$ cat src/rtl/panel_pkg.sv
// Shared types for the front-panel controller: state and event encodings,
// the button bundle, and the fixed-priority press arbiter.
package panel_pkg;

    localparam int unsigned CNT_W = 26;

    typedef enum logic [1:0] {
        ST_IDLE  = 2'd0,
        ST_RUN   = 2'd1,
        ST_DOOR  = 2'd2,
        ST_FAULT = 2'd3
    } state_e;

    typedef enum logic [2:0] {
        EV_NONE   = 3'd0,
        EV_ON     = 3'd1,
        EV_OFF    = 3'd2,
        EV_ERR    = 3'd3,
        EV_OPEN   = 3'd4,
        EV_BUZZER = 3'd5
    } ev_code_e;

    typedef struct packed {
        logic buzzer;
        logic open;
        logic err;
        logic off;
        logic on;
    } btn_t;

    // Simultaneous presses resolve as err > off > open > on > buzzer.
    function automatic ev_code_e arbitrate(input btn_t press);
        ev_code_e win;
        win = EV_NONE;
        if (press.err)         win = EV_ERR;
        else if (press.off)    win = EV_OFF;
        else if (press.open)   win = EV_OPEN;
        else if (press.on)     win = EV_ON;
        else if (press.buzzer) win = EV_BUZZER;
        return win;
    endfunction

endpackage

$ cat src/rtl/panel_ctrl_beep_timer.sv
// Retriggerable beep timer: a load starts (or restarts) a beep lasting exactly
// BUZZ_CYCLES clocks; the count saturates at zero.
module beep_timer
    import panel_pkg::*;
#(
    parameter int unsigned BUZZ_CYCLES = 25_000_000
) (
    input  logic clk_50MHz,
    input  logic reset,
    input  logic load,
    output logic active
);

    localparam logic [CNT_W-1:0] LOAD_VAL = CNT_W'(BUZZ_CYCLES);

    logic [CNT_W-1:0] cnt_q, cnt_d;
    logic             active_q, active_d;

    always_comb begin
        cnt_d = cnt_q;
        if (load) begin
            cnt_d = LOAD_VAL;
        end else if (cnt_q != '0) begin
            cnt_d = cnt_q - 1'b1;
        end
        active_d = (cnt_d != '0);
    end

    always_ff @(posedge clk_50MHz) begin
        if (reset) begin
            cnt_q    <= '0;
            active_q <= 1'b0;
        end else begin
            cnt_q    <= cnt_d;
            active_q <= active_d;
        end
    end

    assign active = active_q;

endmodule

$ cat src/rtl/panel_ctrl.sv
// Front-panel controller: press edge detection, fixed-priority arbitration,
// appliance state machine, LED decode and buzzer drive.
module panel_ctrl
    import panel_pkg::*;
#(
    parameter int unsigned BUZZ_CYCLES = 25_000_000
) (
    input  logic       clk_50MHz,
    input  logic       reset,
    input  logic       on_db,
    input  logic       off_db,
    input  logic       err_db,
    input  logic       open_db,
    input  logic       buzzer_db,
    output logic [1:0] state,
    output logic       run_led,
    output logic       door_led,
    output logic       fault_led,
    output logic       buzzer_out,
    output logic       evt_valid,
    output logic [2:0] evt_code
);

    btn_t     lvl, press, prev_q, prev_d;
    ev_code_e win;
    state_e   state_q, state_d;
    ev_code_e evt_code_q, evt_code_d;
    logic     evt_valid_q, evt_valid_d;
    logic     run_led_q, run_led_d;
    logic     door_led_q, door_led_d;
    logic     fault_led_q, fault_led_d;
    logic     beep_load, beep_clr, beep_rst, beep_active;

    always_comb begin
        lvl         = btn_t'({buzzer_db, open_db, err_db, off_db, on_db});
        press       = btn_t'(lvl & ~prev_q);
        win         = arbitrate(press);
        prev_d      = lvl;
        state_d     = state_q;
        beep_load   = 1'b0;
        beep_clr    = 1'b0;
        evt_valid_d = (win != EV_NONE);
        evt_code_d  = evt_valid_d ? win : evt_code_q;

        if (win == EV_ERR) begin
            state_d  = ST_FAULT;
            beep_clr = 1'b1;
        end else begin
            unique case (state_q)
                ST_IDLE: begin
                    if (win == EV_ON)        state_d = ST_RUN;
                    else if (win == EV_OPEN) state_d = ST_DOOR;
                    beep_load = (win == EV_BUZZER);
                end
                ST_RUN: begin
                    if (win == EV_OFF)       state_d = ST_IDLE;
                    else if (win == EV_OPEN) state_d = ST_DOOR;
                    beep_load = (win == EV_BUZZER);
                end
                ST_DOOR: begin
                    if (win == EV_OPEN || win == EV_OFF) state_d = ST_IDLE;
                    // A rejected start while the door is open is announced with a beep.
                    beep_load = (win == EV_BUZZER) || (win == EV_ON);
                end
                ST_FAULT: begin
                    if (win == EV_OFF) state_d = ST_IDLE;
                end
            endcase
        end

        run_led_d   = (state_d == ST_RUN);
        door_led_d  = (state_d == ST_DOOR);
        fault_led_d = (state_d == ST_FAULT);
    end

    always_ff @(posedge clk_50MHz) begin
        if (reset) begin
            prev_q      <= '1;
            state_q     <= ST_IDLE;
            evt_valid_q <= 1'b0;
            evt_code_q  <= EV_NONE;
            run_led_q   <= 1'b0;
            door_led_q  <= 1'b0;
            fault_led_q <= 1'b0;
        end else begin
            prev_q      <= prev_d;
            state_q     <= state_d;
            evt_valid_q <= evt_valid_d;
            evt_code_q  <= evt_code_d;
            run_led_q   <= run_led_d;
            door_led_q  <= door_led_d;
            fault_led_q <= fault_led_d;
        end
    end

    // Entering FAULT wipes any beep in progress; FAULT itself holds the buzzer on.
    assign beep_rst = reset | beep_clr;

    beep_timer #(
        .BUZZ_CYCLES(BUZZ_CYCLES)
    ) u_beep_timer (
        .clk_50MHz(clk_50MHz),
        .reset    (beep_rst),
        .load     (beep_load),
        .active   (beep_active)
    );

    assign state      = state_q;
    assign run_led    = run_led_q;
    assign door_led   = door_led_q;
    assign fault_led  = fault_led_q;
    assign buzzer_out = beep_active | fault_led_q;
    assign evt_valid  = evt_valid_q;
    assign evt_code   = evt_code_q;

endmodule

$ cat config.mk
export PLATFORM = asap7
export DESIGN_NAME = panel_ctrl
export DESIGN_NICKNAME = d
export VERILOG_FILES = /design/src/rtl/panel_pkg.sv /design/src/rtl/panel_ctrl_beep_timer.sv /design/src/rtl/panel_ctrl.sv
export SDC_FILE = /design/constraint.sdc
export NUM_CORES = 1
export LEC_CHECK = 0
export BUFFER_PORTS_ARGS = -buffer_cell BUFx4_ASAP7_75t_R
export CAP_MARGIN = 5
export CORE_ASPECT_RATIO = 1.25
export CORE_MARGIN = 1.5
export CORE_UTILIZATION = 31
export CORNER = WC
export DETAILED_ROUTE_END_ITERATION = 7
export HOLD_SLACK_MARGIN = 12.0
export PLACE_DENSITY = 0.48
export SYNTH_ARGS = -nofsm -noshare
export SYNTH_HDL_FRONTEND = slang
export SYNTH_SLANG_ARGS = --single-unit
$ cat constraint.sdc
# times in ps, capacitances in fF
create_clock -name clk_50MHz -period 800 [get_ports clk_50MHz]
set_input_delay 120 -clock clk_50MHz [delete_from_list [all_inputs] [get_ports clk_50MHz]]
set_output_delay 120 -clock clk_50MHz [all_outputs]
set_load 0.5 [all_outputs]
$ cat asap7_excerpts/config.mk
# From asap7/config.mk (excerpt)
# The design's config.mk overrides what is set with ?=.
export DONT_USE_CELLS          = *x1p*_ASAP7* *xp*_ASAP7*
export DONT_USE_CELLS          += SDF* ICG*
export PLACE_DENSITY ?= 0.60
export MIN_ROUTING_LAYER       ?= M2
export MIN_CLK_ROUTING_LAYER   ?= M4
export MAX_ROUTING_LAYER       ?= M7
$ cat asap7_excerpts/tech.lef
# From asap7/lef/asap7_tech_1x_201209.lef (excerpt)
LAYER M1
  TYPE ROUTING ;
  DIRECTION VERTICAL ;
  PITCH 0.036 ;
  WIDTH 0.018 ;
END M1
LAYER M2
  TYPE ROUTING ;
  DIRECTION HORIZONTAL ;
  WIDTH 0.018 ;
  PITCH 0.045 0.036 ;
END M2
LAYER M3
  TYPE ROUTING ;
  DIRECTION VERTICAL ;
  PITCH 0.036 ;
  WIDTH 0.018 ;
END M3
LAYER M4
  TYPE ROUTING ;
  DIRECTION HORIZONTAL ;
  PITCH 0.048 ;
  WIDTH 0.024 ;
END M4
LAYER M5
  TYPE ROUTING ;
  DIRECTION VERTICAL ;
  PITCH 0.048 ;
  WIDTH 0.024 ;
END M5
LAYER M6
  TYPE ROUTING ;
  DIRECTION HORIZONTAL ;
  PITCH 0.064 ;
  WIDTH 0.032 ;
END M6
LAYER M7
  TYPE ROUTING ;
  DIRECTION VERTICAL ;
  PITCH 0.064 ;
  WIDTH 0.032 ;
  TYPE ROUTING ;
  DIRECTION VERTICAL ;
END M7
# From asap7/lef/asap7sc7p5t_28_R_1x_220121a.lef (excerpt)
SITE asap7sc7p5t
  CLASS CORE ;
  SIZE 0.054 BY 0.270 ;
END asap7sc7p5t
$ cat asap7_excerpts/setRC.tcl
# From asap7/setRC.tcl (excerpt)
# kohm/um and fF/um, for estimates until the routed wires are extracted.
set_layer_rc -layer M2 -resistance 4.62311E-02 -capacitance 1.84542E-01
set_layer_rc -layer M3 -resistance 3.63251E-02 -capacitance 1.53955E-01
set_layer_rc -layer M4 -resistance 2.03083E-02 -capacitance 1.89434E-01
set_layer_rc -layer M5 -resistance 1.93005E-02 -capacitance 1.71593E-01
set_layer_rc -layer M6 -resistance 1.18619E-02 -capacitance 1.76146E-01
set_layer_rc -layer M7 -resistance 1.25311E-02 -capacitance 1.47030E-01
set_wire_rc -signal -resistance 3.23151E-02 -capacitance 1.73323E-01
set_wire_rc -clock -resistance 5.13971E-02 -capacitance 1.44549E-01
$ cat asap7_excerpts/cells.lib
/* Parts of the Liberty data used for synthesis and timing (excerpt, values as in the source). It
   holds, for a selection of cell families, the type with the most total area after synthesis. Some
   cells of the worst setup path after synthesis are included. Some of that path's arcs have their
   delay table, with only the index points near the path's slews and loads. Of an arc's conditions,
   only those that set its delay on the path are kept. Further tables are examples, with their first
   few index points only. All files have the units and conditions of the first. Everything else is
   left out. */
/* asap7/lib/NLDM/asap7sc7p5t_AO_RVT_SS_nldm_211120.lib.gz */
library (asap7sc7p5t_AO_RVT_SS_nldm_211120) {
  delay_model : table_lookup;
  capacitive_load_unit (1,ff);
  leakage_power_unit : "1pW";
  time_unit : "1ps";
  voltage_unit : "1V";
  input_threshold_pct_fall : 50;
  input_threshold_pct_rise : 50;
  nom_temperature : 100;
  nom_voltage : 0.63;
  output_threshold_pct_fall : 50;
  output_threshold_pct_rise : 50;
  slew_lower_threshold_pct_fall : 10;
  slew_lower_threshold_pct_rise : 10;
  slew_upper_threshold_pct_fall : 90;
  slew_upper_threshold_pct_rise : 90;
  operating_conditions (PVT_0P63V_100C) {
    process : 1;
    temperature : 100;
    voltage : 0.63;
  }
  cell (AO21x1_ASAP7_75t_R) {
    area : 0.08748;
    leakage_power () {
      value : 1595.57;
    }
    pin (Y) {
      direction : output;
      function : "(A1 * A2) + (B)";
      max_capacitance : 46.08;
    }
    pin (A1) {
      direction : input;
      capacitance : 0.514506;
    }
    pin (A2) {
      direction : input;
      capacitance : 0.528252;
    }
    pin (B) {
      direction : input;
      capacitance : 0.529141;
    }
  }
}
/* asap7/lib/NLDM/asap7sc7p5t_INVBUF_RVT_SS_nldm_220122.lib.gz */
library (asap7sc7p5t_INVBUF_RVT_SS_nldm_211120) {
  lu_table_template (delay_template_7x7_x1) {
    variable_1 : input_net_transition;
    variable_2 : total_output_net_capacitance;
  }
  cell (BUFx6f_ASAP7_75t_R) {
    area : 0.1458;
    pin (Y) {
      direction : output;
      function : "A";
      max_capacitance : 184.32;
      timing () {
        related_pin : "A";
        timing_sense : positive_unate;
        timing_type : combinational;
        cell_rise (delay_template_7x7_x1) {
          index_1 ("10, 20, 40");
          index_2 ("5.76, 11.52, 23.04");
          values ( \
            "26.2877, 32.9521, 45.683", \
            "29.8465, 36.5101, 49.2132", \
            "36.4116, 43.1712, 55.8653" \
          );
        }
      }
    }
    pin (A) {
      direction : input;
      capacitance : 1.11924;
    }
  }
}
/* asap7/lib/NLDM/asap7sc7p5t_OA_RVT_SS_nldm_211120.lib.gz */
library (asap7sc7p5t_OA_RVT_SS_nldm_211120) {
  lu_table_template (delay_template_7x7_x1) {
    variable_1 : input_net_transition;
    variable_2 : total_output_net_capacitance;
  }
  cell (OA21x2_ASAP7_75t_R) {
    area : 0.10206;
    leakage_power () {
      value : 2495.68;
    }
    pin (Y) {
      direction : output;
      function : "(A1 * B) + (A2 * B)";
      max_capacitance : 92.16;
    }
    pin (A1) {
      direction : input;
      capacitance : 0.513005;
    }
    pin (A2) {
      direction : input;
      capacitance : 0.542924;
    }
    pin (B) {
      direction : input;
      capacitance : 0.531608;
    }
  }
  cell (OA31x2_ASAP7_75t_R) {
    area : 0.2187;
    pin (Y) {
      direction : output;
      function : "(A1 * B1) + (A2 * B1) + (A3 * B1)";
      max_capacitance : 92.16;
      timing () {
        related_pin : "A1";
        timing_sense : positive_unate;
        timing_type : combinational;
        cell_fall (delay_template_7x7_x1) {
          index_1 ("10, 20, 40");
          index_2 ("1.44, 2.88");
          values ( \
            "38.4523, 43.871", \
            "40.4413, 45.8513", \
            "43.9835, 49.3887" \
          );
        }
      }
    }
    pin (A1) {
      direction : input;
      capacitance : 0.82115;
    }
    pin (A2) {
      direction : input;
      capacitance : 0.825409;
    }
    pin (A3) {
      direction : input;
      capacitance : 1.00409;
    }
    pin (B1) {
      direction : input;
      capacitance : 0.466158;
    }
  }
}
/* asap7/lib/NLDM/asap7sc7p5t_SEQ_RVT_SS_nldm_220123.lib */
library (asap7sc7p5t_SEQ_RVT_SS_nldm_220123) {
  lu_table_template (delay_template_7x7) {
    variable_1 : input_net_transition;
    variable_2 : total_output_net_capacitance;
  }
  power_lut_template (passive_power_template_7x1) {
    variable_1 : input_transition_time;
  }
  cell (DFFHQNx1_ASAP7_75t_R) {
    area : 0.2916;
    leakage_power () {
      value : 3148.24;
    }
    pin (QN) {
      direction : output;
      function : "IQN";
      max_capacitance : 46.08;
      timing () {
        related_pin : "CLK";
        timing_sense : non_unate;
        timing_type : rising_edge;
        cell_rise (delay_template_7x7) {
          index_1 ("5, 10");
          index_2 ("2.88, 5.76");
          values ( \
            "89.0468, 110.158", \
            "90.8545, 111.962" \
          );
        }
      }
    }
    pin (CLK) {
      direction : input;
      capacitance : 0.446638;
      internal_power () {
        when : "(!D * !QN)";
        fall_power (passive_power_template_7x1) {
          index_1 ("5, 10, 20");
          values ( \
            "0.451302, 0.449199, 0.445102" \
          );
        }
      }
    }
    pin (D) {
      direction : input;
      capacitance : 0.524726;
    }
    ff (IQN,IQNN) {
      clocked_on : "CLK";
      next_state : "!D";
    }
  }
}
/* asap7/lib/NLDM/asap7sc7p5t_SIMPLE_RVT_SS_nldm_211120.lib.gz */
library (asap7sc7p5t_SIMPLE_RVT_SS_nldm_211120) {
  lu_table_template (delay_template_7x7_x1) {
    variable_1 : input_net_transition;
    variable_2 : total_output_net_capacitance;
  }
  cell (AND2x2_ASAP7_75t_R) {
    area : 0.08748;
    leakage_power () {
      value : 2258.46;
    }
    pin (Y) {
      direction : output;
      function : "(A * B)";
      max_capacitance : 92.16;
    }
    pin (A) {
      direction : input;
      capacitance : 0.447496;
    }
    pin (B) {
      direction : input;
      capacitance : 0.490388;
    }
  }
  cell (AND4x2_ASAP7_75t_R) {
    area : 0.11664;
    pin (Y) {
      direction : output;
      function : "(A * B * C * D)";
      max_capacitance : 92.16;
      timing () {
        related_pin : "A";
        timing_sense : positive_unate;
        timing_type : combinational;
        cell_rise (delay_template_7x7_x1) {
          index_1 ("20, 40, 80, 160");
          index_2 ("1.44, 2.88");
          values ( \
            "51.4875, 58.9017", \
            "57.2098, 64.5856", \
            "68.5383, 75.9417", \
            "85.4302, 93.1015" \
          );
        }
      }
    }
    pin (A) {
      direction : input;
      capacitance : 0.551918;
    }
    pin (B) {
      direction : input;
      capacitance : 0.510145;
    }
    pin (C) {
      direction : input;
      capacitance : 0.506516;
    }
    pin (D) {
      direction : input;
      capacitance : 0.524189;
    }
  }
  cell (AND5x1_ASAP7_75t_R) {
    area : 0.11664;
    pin (Y) {
      direction : output;
      function : "(A * B * C * D * E)";
      max_capacitance : 368.64;
      timing () {
        related_pin : "C";
        timing_sense : positive_unate;
        timing_type : combinational;
        cell_rise (delay_template_7x7_x1) {
          index_1 ("40, 80, 160");
          index_2 ("5.76, 11.52");
          values ( \
            "96.7842, 134.551", \
            "104.149, 141.918", \
            "116.25, 154.541" \
          );
        }
      }
    }
    pin (A) {
      direction : input;
      capacitance : 0.481024;
    }
    pin (B) {
      direction : input;
      capacitance : 0.433086;
    }
    pin (C) {
      direction : input;
      capacitance : 0.431762;
    }
    pin (D) {
      direction : input;
      capacitance : 0.431474;
    }
    pin (E) {
      direction : input;
      capacitance : 0.469494;
    }
  }
  cell (OR5x1_ASAP7_75t_R) {
    area : 0.11664;
    pin (Y) {
      direction : output;
      function : "(A) + (B) + (C) + (D) + (E)";
      max_capacitance : 46.08;
      timing () {
        related_pin : "E";
        timing_sense : positive_unate;
        timing_type : combinational;
        cell_fall (delay_template_7x7_x1) {
          index_1 ("10, 20");
          index_2 ("0.72, 1.44");
          values ( \
            "71.802, 78.8959", \
            "73.7134, 80.7947" \
          );
        }
      }
    }
    pin (A) {
      direction : input;
      capacitance : 0.483058;
    }
    pin (B) {
      direction : input;
      capacitance : 0.434739;
    }
    pin (C) {
      direction : input;
      capacitance : 0.433194;
    }
    pin (D) {
      direction : input;
      capacitance : 0.434474;
    }
    pin (E) {
      direction : input;
      capacitance : 0.47167;
    }
  }
  cell (XNOR2x2_ASAP7_75t_R) {
    area : 0.16038;
    leakage_power () {
      value : 3279.96;
    }
    pin (Y) {
      direction : output;
      function : "(A * B) + (!A * !B)";
      max_capacitance : 92.16;
      timing () {
        related_pin : "B";
        timing_sense : negative_unate;
        timing_type : combinational;
        when : "!A";
        cell_fall (delay_template_7x7_x1) {
          index_1 ("20, 40");
          index_2 ("1.44, 2.88");
          values ( \
            "55.9515, 61.5495", \
            "61.3654, 66.9726" \
          );
        }
      }
    }
    pin (A) {
      direction : input;
      capacitance : 0.902191;
    }
    pin (B) {
      direction : input;
      capacitance : 0.858791;
    }
  }
}
# Use of the excerpt's cells after synthesis
# synth_cell_usage
cell_type,count,total_area_um2
DFFHQNx1,41,11.956
AND2x2,33,2.887
XNOR2x2,9,1.443
AO21x1,15,1.312
OA21x2,10,1.021
AND4x2,4,0.467
AND5x1,4,0.467
OR5x1,4,0.467
OA31x2,2,0.437
BUFx6f,2,0.292
other types (22),112,10.337
all cells,236,31.085

# Cell delays on the worst setup path before layout
# No wires, ideal clock.
# synth_launch
kind,register to register
launch_clk_at_ps,0.0
# synth_arcs
cell_type,arc,edges,input_slew_ps,load_fF,arc_delay_ps
DFFHQNx1,CLK -> QN,rise -> rise,0.0,3.63,92.7
AND4x2,A -> Y,rise -> rise,68.8,1.67,66.6
BUFx6f,A -> Y,rise -> rise,28.8,7.04,34.2
AND3x1,A -> Y,rise -> rise,23.2,2.55,51.1
AND5x1,C -> Y,rise -> rise,45.5,1.35,68.9
XNOR2x2,B -> Y,rise -> fall,34.5,1.35,59.5
OA31x2,A2 -> Y,fall -> fall,18.6,0.47,36.0
OR5x1,E -> Y,fall -> fall,15.8,0.82,73.9
OA31x2,A1 -> Y,fall -> fall,27.3,0.52,38.3
# synth_path_end
arrival_time_ps,521.2
required_time_ps,790.1
path_slack_ps,269.0

==> impl_metrics.prom <==
# TYPE chip_impl_metric gauge
chip_impl_metric{name="synth_top_area_share",unit="%"} 38.5
chip_impl_metric{name="number_of_hold_buffers_added_after_cts",unit=""} 0
chip_impl_metric{name="finalWirelength",unit="um"} 618
chip_impl_info{name="crit_path_frequent_cell",value="AND4x2_ASAP7_75t_R"} 1
chip_impl_metric{name="wl_per_cell",unit="um"} 1.83
chip_impl_metric{name="clk_latency",unit="ps"} 83
chip_impl_metric{name="largest_net_degree_at_the_start_of_global_routing",unit=""} 20
chip_impl_metric{name="worst-slew-pin-transition",unit="ps"} 131
chip_impl_metric{name="final_min_period_over_clock_period",unit="%"} 71.9
chip_impl_metric{name="reg2reg_slack",unit="ps"} 225
chip_impl_info{name="worstPathCellList",value="AND4x2, AND4x2, AO21x1, XOR2x2, OR4x1, OR5x1, OA31x2"} 1
chip_impl_metric{name="num_io_pins",unit=""} 17
chip_impl_metric{name="die_area",unit="um2"} 170
chip_impl_metric{name="synth.yosys.warnings",unit=""} 1
chip_impl_metric{name="post_detailed_placement_half_perimeter_wirelength",unit="um"} 475
chip_impl_metric{name="post_synth_inst_count",unit=""} 236
chip_impl_metric{name="arrival",unit="ps"} 660
chip_impl_metric{name="routability_congestion_estimate",unit=""} 0.518
chip_impl_metric{name="achievable_clock_frequency",unit="GHz"} 1.74
chip_impl_metric{name="gr-total-overflow",unit=""} 0
chip_impl_metric{name="detail_route.wirelength.m2",unit="um"} 239
chip_impl_info{name="min_to",value="evt_code[0]"} 1
chip_impl_metric{name="cts_bufs_inserted",unit=""} 5
chip_impl_metric{name="worstPathBufferInverterCount",unit=""} 0
chip_impl_metric{name="number_of_buffer_cells_added_on_primary_ports",unit=""} 16
chip_impl_metric{name="timing.setup.tns",unit="ps"} 0
chip_impl_metric{name="post-cts-setup-buffer-count",unit=""} 0
chip_impl_metric{name="postSynthAreaPerCell",unit="um2"} 0.132
chip_impl_info{name="worstReg2RegEnd",value="u_beep_timer.active"} 1
chip_impl_metric{name="postLayoutCoreUtil",unit="%"} 36.5
chip_impl_metric{name="routed-wl-m3",unit="um"} 336
chip_impl_metric{name="fin_worst_skew",unit="ps"} 6.03
chip_impl_metric{name="peakVddDrop",unit="mV"} 2.24
chip_impl_info{name="synth.top_cells.by_area",value="DFFHQNx1_ASAP7_75t_R 38%, AND2x2_ASAP7_75t_R 9.3%, AND3x1_ASAP7_75t_R 5.9%"} 1
chip_impl_info{name="crit-reg2reg-launch",value="u_beep_timer.cnt_q[0]"} 1
chip_impl_metric{name="final_ant_viol_nets",unit=""} 0
chip_impl_metric{name="synth-seq-cells",unit=""} 41
chip_impl_info{name="min-delay-start",value="reset"} 1
chip_impl_metric{name="dr.first_iter.drc_count",unit=""} 47
chip_impl_metric{name="min_period",unit="ps"} 575
chip_impl_metric{name="slew_headroom",unit="%"} 59.0
chip_impl_metric{name="grt_first_pass_wirelength",unit="um"} 1010
chip_impl_metric{name="critical_path.max_stage_delay",unit="ps"} 111
chip_impl_metric{name="design_power_total",unit="uW"} 320
chip_impl_metric{name="clock_slew_seen_by_the_registers_of_the_worst_setup_and_hold_paths",unit="ps"} 38
chip_impl_info{name="tritoncts",value="built"} 1
chip_impl_metric{name="grt_pass1_vias",unit=""} 2050
chip_impl_metric{name="critical_path_peak_fanout",unit=""} 14
chip_impl_info{name="critical_path.endpoint_type",value="register"} 1
chip_impl_metric{name="placed_cell_area",unit="um2"} 34.6
chip_impl_metric{name="postCtsResizedCells",unit=""} 0
chip_impl_metric{name="power.density",unit="mW/mm2"} 8910
chip_impl_metric{name="routed-via-count",unit=""} 2065
chip_impl_metric{name="finalSetupViolCount",unit=""} 0
chip_impl_metric{name="r2r_cells",unit=""} 7
chip_impl_metric{name="synth.cell_area",unit="um2"} 31.1
chip_impl_metric{name="antenna-diode-count",unit=""} 0
chip_impl_info{name="rsz0062_at_grt",value="no"} 1
chip_impl_metric{name="final_hold_viol_count",unit=""} 0
chip_impl_metric{name="synth_sequential_area_ratio",unit="%"} 38.5
chip_impl_metric{name="synthDistinctLibCells",unit=""} 32
chip_impl_metric{name="cts.htree.levels",unit=""} 2
chip_impl_metric{name="start_util",unit="%"} 31.5
chip_impl_metric{name="remaining_drc_errors",unit=""} 0
chip_impl_metric{name="coreArea",unit="um2"} 98.6
chip_impl_metric{name="die_height",unit="um"} 14.2
chip_impl_metric{name="leakage",unit="nW"} 452
chip_impl_metric{name="final_nets",unit=""} 261
chip_impl_info{name="timing.hold.worst.class",value="in2reg"} 1
chip_impl_metric{name="detailedRoute.firstPassIterationCount",unit=""} 3
chip_impl_metric{name="clock_path_buffers",unit=""} 2
chip_impl_info{name="critPathTopFamily",value="simple AND/OR/NAND/NOR gates"} 1
chip_impl_info{name="critical_path.startpoint_type",value="register"} 1
chip_impl_metric{name="final_layout_size_suffix_gt1_share",unit="%"} 39.2
chip_impl_info{name="result_of_the_run",value="complete, no violations"} 1
chip_impl_info{name="synth_top_cell_by_area",value="DFFHQNx1_ASAP7_75t_R"} 1
chip_impl_metric{name="tritoncts_sinks",unit=""} 41
chip_impl_info{name="critPathKind",value="reg2reg"} 1
chip_impl_metric{name="m4_length",unit="um"} 24
chip_impl_metric{name="groute.usage.overall",unit="%"} 4.77
chip_impl_metric{name="worst_ep_required_time",unit="ps"} 885
chip_impl_metric{name="timing.final.max_slew_violations",unit=""} 0
chip_impl_metric{name="max_cap_violations",unit=""} 0
chip_impl_info{name="cp_slowest_cell",value="DFFHQNx1_ASAP7_75t_R"} 1
chip_impl_metric{name="holdPathStages",unit=""} 2
chip_impl_info{name="cts_root_buf",value="BUFx4_ASAP7_75t_R"} 1
chip_impl_metric{name="via_per_inst",unit=""} 6.13
chip_impl_metric{name="die_w",unit="um"} 12.0
chip_impl_metric{name="rows",unit=""} 41
chip_impl_metric{name="postSynthNetCount",unit=""} 243
chip_impl_metric{name="finish.instance_area",unit="um2"} 36.0
chip_impl_metric{name="area_growth",unit="%"} 15.7
## cell families after synthesis
family / share of synthesized area [%]
flops: 38.5
xor+xnor: 6.24
compound gates: 14.7
buf+inv: 4.32
simple gates: 36.3
## stage by stage
stage / instances / worst slack, ps / hold WS (ps)
after floorplan: 236 / 269 / 100
after global placement: 329 / 229 / 106
after detailed placement: 329 / 226 / 104
after CTS: 337 / 224 / 68.7
after global routing: 337 / 204 / 67.3
final: 337 / 225 / 70.4
## per-layer routing
metal  part of all wire, %  GRT usage (%)
M6                       0              0
M7                       0              0
M3                      54           10.3
M5                     2.8           1.71
M4                     3.9           1.49
M2                      39           9.55
## cells in the final DEF (no fill, tap or decap), types with 2 or more instances in the layout
cell / instances
AND2x2_ASAP7_75t_R: 33
AND3x1_ASAP7_75t_R: 21
AND4x1_ASAP7_75t_R: 10
AND4x2_ASAP7_75t_R: 4
AND5x1_ASAP7_75t_R: 4
AO21x1_ASAP7_75t_R: 15
AO21x2_ASAP7_75t_R: 2
AOI21x1_ASAP7_75t_R: 6
BUFx10_ASAP7_75t_R: 2
BUFx4_ASAP7_75t_R: 21
DFFHQNx1_ASAP7_75t_R: 41
INVx1_ASAP7_75t_R: 19
NAND2x1_ASAP7_75t_R: 9
NAND3x1_ASAP7_75t_R: 2
NOR2x1_ASAP7_75t_R: 8
OA211x2_ASAP7_75t_R: 2
OA21x2_ASAP7_75t_R: 10
OA31x2_ASAP7_75t_R: 2
OAI21x1_ASAP7_75t_R: 3
OR2x2_ASAP7_75t_R: 8
OR3x1_ASAP7_75t_R: 9
OR5x1_ASAP7_75t_R: 4
XNOR2x2_ASAP7_75t_R: 9
XOR2x2_ASAP7_75t_R: 2
## synth_stat cells (all sizes together)
master / number
DFFHQN: 41
AND2: 33
AND3: 21
INV: 19
AO21: 17
AND4: 14
NAND2: 10
OA21: 10
XNOR2: 10
OR3: 9
NOR2: 8
OR2: 8
AOI21: 6
AND5: 5
BUF: 5
OR5: 5
OAI21: 3
NAND3: 2
OA211: 2
OA31: 2
XOR2: 2
AO221: 1
AO222: 1
NOR3: 1
OR4: 1
## worst max path at each step
stage                     slack, ps                  end                  start  cells after the start
after global routing            204  u_beep_timer.active  u_beep_timer.cnt_q[0]                      7
final                           225  u_beep_timer.active  u_beep_timer.cnt_q[0]                      7
after floorplan                 269  u_beep_timer.active  u_beep_timer.cnt_q[0]                      8
after global placement          229  u_beep_timer.active  u_beep_timer.cnt_q[0]                      7
after CTS                       224  u_beep_timer.active  u_beep_timer.cnt_q[0]                      7
after detailed placement        226  u_beep_timer.active  u_beep_timer.cnt_q[0]                      7
## registers in the layout, summed over array words and instances (netlist names)
| name | count |
|---|---|
| u_beep_timer.cnt_q | 26 |
| door_led | 1 |
| run_led | 1 |
| state | 2 |
| u_beep_timer.active | 1 |
| fault_led | 1 |
| prev_q | 5 |
| evt_code | 3 |
| evt_valid | 1 |
## area by class of cell
| type | count | area (um2) |
|---|---|---|
| Clock buffer | 8 | 1.36 |
| Fill cell | 498 | 62.7 |
| Timing Repair Buffer | 16 | 1.63 |
| Sequential cell | 41 | 12.0 |
| Inverter | 19 | 0.831 |
| Multi-Input combinational cell | 171 | 17.8 |
| Tap cell | 82 | 2.39 |
## power by group
part           switching (mW)  internal (mW)
clock                  0.0166         0.0268
combinational          0.0835          0.103
sequential             0.0162         0.0737
total                   0.116          0.204
Power figures use the tool's default switching activity.
